`config.mk`:
```
export PLATFORM = ihp-sg13g2
export DESIGN_NAME = accel_reader
export DESIGN_NICKNAME = d
export VERILOG_FILES = /design/src/rtl/accel_reader.sv
export SDC_FILE = /design/constraint.sdc
export NUM_CORES = 1
export LEC_CHECK = 0
export BUFFER_PORTS_ARGS = -buffer_cell sg13g2_buf_2
export CAP_MARGIN = 5
export CORE_ASPECT_RATIO = 1.2
export CORE_MARGIN = 25
export CORE_UTILIZATION = 25
export CTS_CLUSTER_SIZE = 7
export DETAILED_ROUTE_END_ITERATION = 8
export MAX_ROUTING_LAYER = Metal4
export SYNTH_ARGS = -nofsm -noshare
export SYNTH_HDL_FRONTEND = slang
export SYNTH_SLANG_ARGS = --single-unit
```
`constraint.sdc`:
```
create_clock -name i_clk -period 3.1 [get_ports i_clk]
set_clock_uncertainty 0.05 [all_clocks]
set_input_delay 0.62 -clock i_clk [delete_from_list [all_inputs] [get_ports i_clk]]
set_output_delay 0.62 -clock i_clk [all_outputs]
set_load 0.005 [all_outputs]
```
`src/rtl/accel_reader.sv`:
```
// Drains per-object accelerations from the engine read port into a valid/ready stream of {index, x, y}.
// Optional build macro ACCEL_READER_CHECKSUM_EN adds an XOR checksum output o_checksum.
module accel_reader #(
    parameter int m10k_address_len = 12,
    parameter int read_latency     = 2,
    parameter int fifo_depth       = 4
) (
    input  logic                        i_clk,
    input  logic                        i_rst,
    input  logic                        i_start,
    input  logic [m10k_address_len-1:0] i_num_objects,
    output logic [m10k_address_len-1:0] o_accel_addr,
    input  logic [31:0]                 i_x_accel,
    input  logic [31:0]                 i_y_accel,
    output logic                        o_valid,
    input  logic                        i_ready,
    output logic [m10k_address_len-1:0] o_index,
    output logic [31:0]                 o_x,
    output logic [31:0]                 o_y,
    output logic                        o_last,
    output logic                        o_busy,
`ifdef ACCEL_READER_CHECKSUM_EN
    output logic [31:0]                 o_checksum,
`endif
    output logic                        o_done
);

    localparam int AW = m10k_address_len;
    localparam int PW = $clog2(fifo_depth);
    localparam int CW = PW + 1;
    localparam logic [CW-1:0] DEPTH = CW'(fifo_depth);
    localparam logic [AW:0]   ONE_I = (AW+1)'(1);

    typedef enum logic [1:0] {IDLE, RUN, FLUSH, DONE} state_t;

    state_t        state, state_nxt;
    logic [AW:0]   n_q;
    logic [AW:0]   icnt;
    logic [AW:0]   ecnt;
    logic [AW:0]   issue_addr;
    logic [AW-1:0] wcnt;
    logic [CW-1:0] credit;
    logic [CW-1:0] occ;
    logic [PW-1:0] wr_ptr;
    logic [PW-1:0] rd_ptr;
    logic [read_latency:0] vld_p;
    logic          start_ok;
    logic          issue;
    logic          push;
    logic          pop;

    logic [AW-1:0] idx_mem [fifo_depth];
    logic [31:0]   x_mem   [fifo_depth];
    logic [31:0]   y_mem   [fifo_depth];

    assign start_ok   = (state == IDLE) && i_start;
    assign issue_addr = start_ok ? '0 : icnt;
    assign push       = vld_p[read_latency];
    assign o_valid    = (occ != '0);
    assign pop        = o_valid && i_ready;

    // Credit covers FIFO occupancy plus reads still in the latency pipe, so a push never finds the FIFO full.
    always_comb begin
        state_nxt = state;
        issue     = 1'b0;
        case (state)
            IDLE: begin
                if (i_start) begin
                    if (i_num_objects == '0) begin
                        state_nxt = FLUSH;
                    end else begin
                        issue     = 1'b1;
                        state_nxt = (i_num_objects == AW'(1)) ? FLUSH : RUN;
                    end
                end
            end
            RUN: begin
                if ((icnt < n_q) && ((credit < DEPTH) || pop)) begin
                    issue = 1'b1;
                    if (icnt == (n_q - ONE_I)) state_nxt = FLUSH;
                end
            end
            FLUSH: begin
                if ((ecnt == n_q) || (pop && ((ecnt + ONE_I) == n_q))) state_nxt = DONE;
            end
            DONE: state_nxt = IDLE;
            default: state_nxt = IDLE;
        endcase
    end

    always_ff @(posedge i_clk or posedge i_rst) begin
        if (i_rst) begin
            state        <= IDLE;
            n_q          <= '0;
            icnt         <= '0;
            ecnt         <= '0;
            wcnt         <= '0;
            credit       <= '0;
            occ          <= '0;
            wr_ptr       <= '0;
            rd_ptr       <= '0;
            vld_p        <= '0;
            o_accel_addr <= '0;
        end else begin
            state <= state_nxt;
            vld_p <= {vld_p[read_latency-1:0], issue};
            if (issue) begin
                o_accel_addr <= issue_addr[AW-1:0];
                icnt         <= issue_addr + ONE_I;
            end
            if (issue && !pop)      credit <= credit + CW'(1);
            else if (!issue && pop) credit <= credit - CW'(1);
            if (push && !pop)       occ <= occ + CW'(1);
            else if (!push && pop)  occ <= occ - CW'(1);
            if (push) begin
                wr_ptr <= wr_ptr + PW'(1);
                wcnt   <= wcnt + AW'(1);
            end
            if (pop) begin
                rd_ptr <= rd_ptr + PW'(1);
                ecnt   <= ecnt + ONE_I;
            end
            if (start_ok) begin
                n_q  <= {1'b0, i_num_objects};
                ecnt <= '0;
                wcnt <= '0;
            end
        end
    end

    // Read data lands read_latency cycles after the address register changes.
    always_ff @(posedge i_clk) begin
        if (push) begin
            idx_mem[wr_ptr] <= wcnt;
            x_mem[wr_ptr]   <= i_x_accel;
            y_mem[wr_ptr]   <= i_y_accel;
        end
    end

    assign o_index = o_valid ? idx_mem[rd_ptr] : '0;
    assign o_x     = o_valid ? x_mem[rd_ptr]   : '0;
    assign o_y     = o_valid ? y_mem[rd_ptr]   : '0;
    assign o_last  = o_valid && (({1'b0, o_index} + ONE_I) == n_q);
    assign o_busy  = (state == RUN) || (state == FLUSH);
    assign o_done  = (state == DONE);

`ifdef ACCEL_READER_CHECKSUM_EN
    logic [31:0] chk;

    always_ff @(posedge i_clk or posedge i_rst) begin
        if (i_rst) begin
            chk <= '0;
        end else if (start_ok) begin
            chk <= '0;
        end else if (pop) begin
            chk <= chk ^ o_x ^ o_y;
        end
    end

    assign o_checksum = chk;
`endif

endmodule
```
==> results.json, run 1 <==
{
  "die_h_um": 454.8,
  "finalWirelength_um": 65990,
  "ios": 172,
  "yosysMostFrequentCell": "dfrbpq_1",
  "setup_slack_ps": 258.3,
  "grt_pass1_wl_um": 99810,
  "finalSetupTns_ps": 0,
  "yosys-top-cells-count": "dfrbpq_1 (381), mux2_1 (316), and2_1 (83), buf_1 (76), mux4_1 (76)",
  "placed_cells": 1918,
  "synth_top_cell_by_area": "dfrbpq_1",
  "grt_max_degree": 9,
  "portBuffers": 171,
  "ys_seq_elements": 381,
  "final_net_count": 2064,
  "h-tree-depth": 3,
  "hold_violations": 0,
  "rows": 106,
  "drive_gt1_frac": 0.1331,
  "crit_path_end_kind": "output port",
  "cts-root-buf": "buf_16",
  "drtIter0Drc": 606,
  "syn_inst": 1461,
  "cts_tree": "done",
  "outcome": "complete, no violations",
  "drt-pass1-iter-count": 4,
  "dp_slack_ps": 347.3,
  "grt_pass1_vias": 13140,
  "fmax_mhz": 351.9,
  "ys_top_cells_by_area": "dfrbpq_1 (55%), mux2_1 (17%), mux4_1 (8.5%)",
  "slew_headroom": 0.7719,
  "rsz0062_at_grt": "false",
  "fillCellCount": 8686,
  "remaining_drc_errors": 0,
  "cts_setup_buffers": 0,
  "core_um2": 134800,
  "period_share": 0.9167,
  "path_delay_family": "simple AND/OR/NAND/NOR gates",
  "grtUsageTotal": 0.06656,
  "numClockSinks": 381,
  "ant_nets": 0,
  "fin_cells": 1984,
  "power_density_nw_per_um2": 541.6,
  "overflow": 0,
  "cts.clk_slew.worst_paths_ps": 20,
  "fin_util": 0.2984,
  "critPathArrivalTime_ps": 2170,
  "antenna_found_initial": 0,
  "die_x_um": 387.3,
  "num_vias": 11800,
  "ir_worst_vdd_uv": 11060,
  "hold_class": "flip-flop to flip-flop",
  "cts-buffers-inserted": 64,
  "yosysWarnings": 1,
  "leakagePower_nw": 6168,
  "start_kind": "flip-flop",
  "place.gp.congestion": 0.6364,
  "required_ps": 2430,
  "synth-seq-area-share": 0.5468,
  "diodes": 0,
  "crit_buf_inv": 1,
  "drv_fanout": 0,
  "dieArea_um2": 176100,
  "setup_viol": 0,
  "drv_cap": 0,
  "routedWlPerCell_um": 33.26,
  "hpwl_um": 50910,
  "syn_area_um2": 34130,
  "initial_core_util": 0.2532,
  "crit_type": "flip-flop to output port",
  "synth_top_area_frac": 0.5468,
  "area_growth_pct": 17.85,
  "cp_slowest_cell": "dfrbpq_2",
  "period_needed_ps": 2842,
  "slowest_delay_ps": 290,
  "path_common_cell": "nand4_1",
  "ys_types": 41,
  "yosys_most_used_dff": "dfrbpq_1",
  "crit_fanout": 8,
  "syn_avg_cell_area_um2": 23.36,
  "nWellTaps": 0,
  "cts_buffer_depth": 3,
  "tightest_slew_ps": 571.9,
  "crit_chain": "mux4_1 -> nand4_1 -> nor3_2 -> nand4_1 -> mux2_1 -> nand4_1 -> nor3_2 -> buf_2",
  "viasPerCell": 5.948,
  "drv_slew": 0,
  "clock_latency_ps": 290
}
[final timing paths]
path,from,cells past startpoint,endpoint,slack [ps]
max,rd_ptr[0]$_DFFE_PP0P_,8,o_last,260
min,vld_p[0]$_DFF_PP0_,0,vld_p[1]$_DFF_PP0_,140
max reg2reg,occ[0]$_DFFE_PP0P_,12,o_accel_addr[3]$_DFFE_PP0P_,760
min reg2reg,vld_p[0]$_DFF_PP0_,0,vld_p[1]$_DFF_PP0_,140
max in group asynchronous,i_rst,5,wr_ptr[0]$_DFFE_PP0P_,1590
min in group asynchronous,i_rst,2,n_q[8]$_DFFE_PP0P_,600
[stage by stage]
step                      power, mW  hold WS [ps]  instance area [um2]
after floorplan               15.39         133.6                36330
after global placement        17.17         140.4                37260
after detailed placement      17.35         138.5                37260
after CTS                     22.04         144.9                40220
after global routing          22.87         148.6                40230
final                         21.79         143.6                40230
[where the power goes]
group	switching [mW]	total [mW]	internal, mW
logic	2.80	6.79	3.98
registers	0.864	10.4	9.54
clock network	1.54	4.60	3.05
[state kept, by name, summed over array words and instances (netlist names)]
| register | count |
|---|---|
| y_mem | 128 |
| vld_p | 3 |
| credit | 3 |
| idx_mem | 48 |
| wr_ptr | 2 |
| occ | 3 |
| ecnt | 13 |
| x_mem | 128 |
| state | 2 |
| wcnt | 12 |
| icnt | 13 |
| n_q | 12 |
| rd_ptr | 2 |
| o_accel_addr | 12 |
[cells in the final DEF (no fill, tap or decap), drive strengths merged]
cell and count:
a21o 8, inv 42, and2 84, nor4 15
and3 5, nor3 19, mux4 76, and4 2
buf 368, nand2b 23, nand4 10, nand2 44
a21oi 26, nor2 52, a221oi 7, tiehi 304
or3 4, or2 9, or4 1, mux2 316
o21ai 56, nor2b 15, xor2 24, xnor2 48
nand3 32, nand3b 6, dfrbpq 381, a22oi 7
[cell families after synthesis]
family,after synthesis,share of synthesized area
xor+xnor,72,0.03062
simple gates,321,0.08526
flops,381,0.5468
other cells,1,0.0002126
compound gates,104,0.03029
mux,392,0.2528
buf+inv,190,0.05401
[final cells by class]
class / count / area, um2 / area share
timing repair buffer: 303 / 2540 / 0.06314
multi-input combinational: 889 / 13620 / 0.3385
tie: 304 / 2206 / 0.05484
clock buffer: 65 / 2948 / 0.07329
sequential: 381 / 18670 / 0.4640
clock inverter: 1 / 10.89 / 0.0002706
inverter: 41 / 237.7 / 0.005908
[what timing repair did]
action                     4_1_cts  5_1_grt
pin swaps                        0        0
resized for setup                1        1
hold buffers                     0        0
setup endpoints to repair        1        1
[layer usage]
metal | GRT usage | wire [um] | up-vias
Metal2 | 0.1216 | 37160 | 5438
Metal5 | - | 0 | -
Metal4 | 0.0004718 | 803 | 0
Metal1 | - | - | 6258
Metal3 | 0.07550 | 28020 | 105
No activity file was read; power rests on OpenSTA's default activity.
==> run 2: changes to the inputs <==
Clock period 3.1 ns to 3.6 ns, I/O delays scaled along.
==> results.json, run 2 (synthesized netlist as in run 1, its figures left out) <==
{
  "cts.clk_slew.worst_paths_ps": 20,
  "hold_violations": 0,
  "wl_metal3_um": 28150,
  "drtIter0Drc": 580,
  "rows": 106,
  "crit_fanout": 7,
  "min_to": "vld_p[1]$_DFF_PP0_",
  "final_common_cell": "dfrbpq_1",
  "numClockSinks": 381,
  "nWellTaps": 0,
  "grt_pass1_vias": 13080,
  "grtUsageTotal": 0.06664,
  "cts_buffer_depth": 3,
  "cts-root-buf": "buf_16",
  "wl_metal2_um": 37350,
  "crit_type": "flip-flop to output port",
  "cp_slowest_cell": "dfrbpq_1",
  "wl_metal4_um": 826,
  "initial_core_util": 0.2532,
  "r2r_cells": 12,
  "required_ps": 2830,
  "final_area_um2": 40150,
  "start_kind": "flip-flop",
  "crit_chain": "buf_1 -> mux4_1 -> nand2_1 -> nor3_2 -> nand4_1 -> mux2_1 -> nand4_1 -> nor3_2 -> buf_2",
  "area_growth_pct": 17.63,
  "viasPerCell": 5.994,
  "grt_max_degree": 9,
  "cts_tree": "done",
  "ios": 172,
  "finalWirelength_um": 66330,
  "tightest_slew_ps": 969.6,
  "portBuffers": 171,
  "place.gp.congestion": 0.6323,
  "rsz0062_at_grt": "false",
  "fin_cells": 1975,
  "hold_start": "vld_p[0]$_DFF_PP0_",
  "routedWlPerCell_um": 33.58,
  "fillCellCount": 8614,
  "slew_headroom": 0.6133,
  "h-tree-depth": 3,
  "drv_slew": 0,
  "overflow": 0,
  "critPathArrivalTime_ps": 2400,
  "dieArea_um2": 176100,
  "reg2reg_from": "occ[0]$_DFFE_PP0P_",
  "largestRegisters": "x_mem (128), y_mem (128), idx_mem (48)",
  "ant_nets": 0,
  "setup_viol": 0,
  "drt-pass1-iter-count": 5,
  "final_cell_mix": "dfrbpq_1 (381), mux2_1 (316), tiehi (304), buf_2 (177), buf_1 (116)",
  "antenna_found_initial": 0,
  "diodes": 0,
  "drv_cap": 0,
  "final_net_count": 2054,
  "hpwl_um": 51200,
  "cts-buffers-inserted": 64,
  "reg2reg_slack_ps": 1090,
  "multi_input_area_um2": 13620,
  "r2r_end": "credit[1]$_DFFE_PP0P_",
  "regArea_um2": 18660,
  "core_um2": 134800,
  "clock_latency_ps": 290,
  "finalPower_mw": 18.76,
  "hold_class": "flip-flop to flip-flop",
  "power_density_nw_per_um2": 467.1,
  "num_vias": 11840,
  "hold_buffers": 0,
  "grt_pass1_wl_um": 100100,
  "slowest_delay_ps": 360,
  "ir_worst_vdd_uv": 8656,
  "leakagePower_nw": 6191,
  "placed_cells": 1908,
  "fmax_mhz": 315.6,
  "period_needed_ps": 3168,
  "outcome": "complete, no violations",
  "crit_path_end_kind": "output port",
  "die_h_um": 454.8,
  "placed_cell_area_um2": 37180,
  "whs_path_depth": 0,
  "period_share": 0.8800,
  "die_x_um": 387.3,
  "drive_gt1_frac": 0.1306,
  "finalSetupTns_ps": 0,
  "cts_setup_buffers": 0,
  "drv_fanout": 0,
  "post_cts.resized_instances": 0,
  "remaining_drc_errors": 0
}
==> run 2: cell count changes in the layout (fill, tap and decap cells not counted), sizes merged <==
cell,previous run,this run
buf,368,359
==> run 2: worst max-delay path by stage <==
stage                                  to  depth (start not counted)             startpoint
CTS                                o_last                          9  rd_ptr[0]$_DFFE_PP0P_
global placement                   o_y[2]                          6  rd_ptr[0]$_DFFE_PP0P_
floorplan           credit[0]$_DFFE_PP0P_                          1                  i_rst
finish                             o_last                          9  rd_ptr[0]$_DFFE_PP0P_
detailed placement                 o_last                          9  rd_ptr[0]$_DFFE_PP0P_
global route                       o_last                          9  rd_ptr[0]$_DFFE_PP0P_
==> run 2: layout make-up <==
class	count	area share
clock buffer	66	0.07402
clock inverter	1	0.0001356
inverter	41	0.005920
multi-input combinational	889	0.3392
sequential	381	0.4648
tie	304	0.05495
timing repair buffer	293	0.06096
==> run 2: worst max-delay path: cells and delay by family (launching register included) <==
family        cells  cell delay (ps)
buf+inv           2              410
simple gates      5              900
flops             1              360
mux               2              450
==> run 2: per-layer routing <==
metal	part of all wire	up-vias	global-route usage
Metal2	0.56	5436	0.1227
Metal3	0.42	167	0.07500
Metal5	0	-	-
Metal4	0.012	0	0.0002831
Metal1	-	6235	-
==> run 2: power by group <==
group | switching (mW) | internal, mW
Sequential | 0.747 | 8.21
Clock | 1.32 | 2.64
Combinational | 2.41 | 3.42
==> run 2: stage by stage <==
stage,hold WS (ps),setup slack [ps],utilization
global placement,139.9,814.7,0.2757
global route,155.9,211.5,0.2978
CTS,149.7,393.5,0.2978
floorplan,133.6,1284,-
detailed placement,136.0,728.1,0.2757
finish,145.9,431.9,0.2978
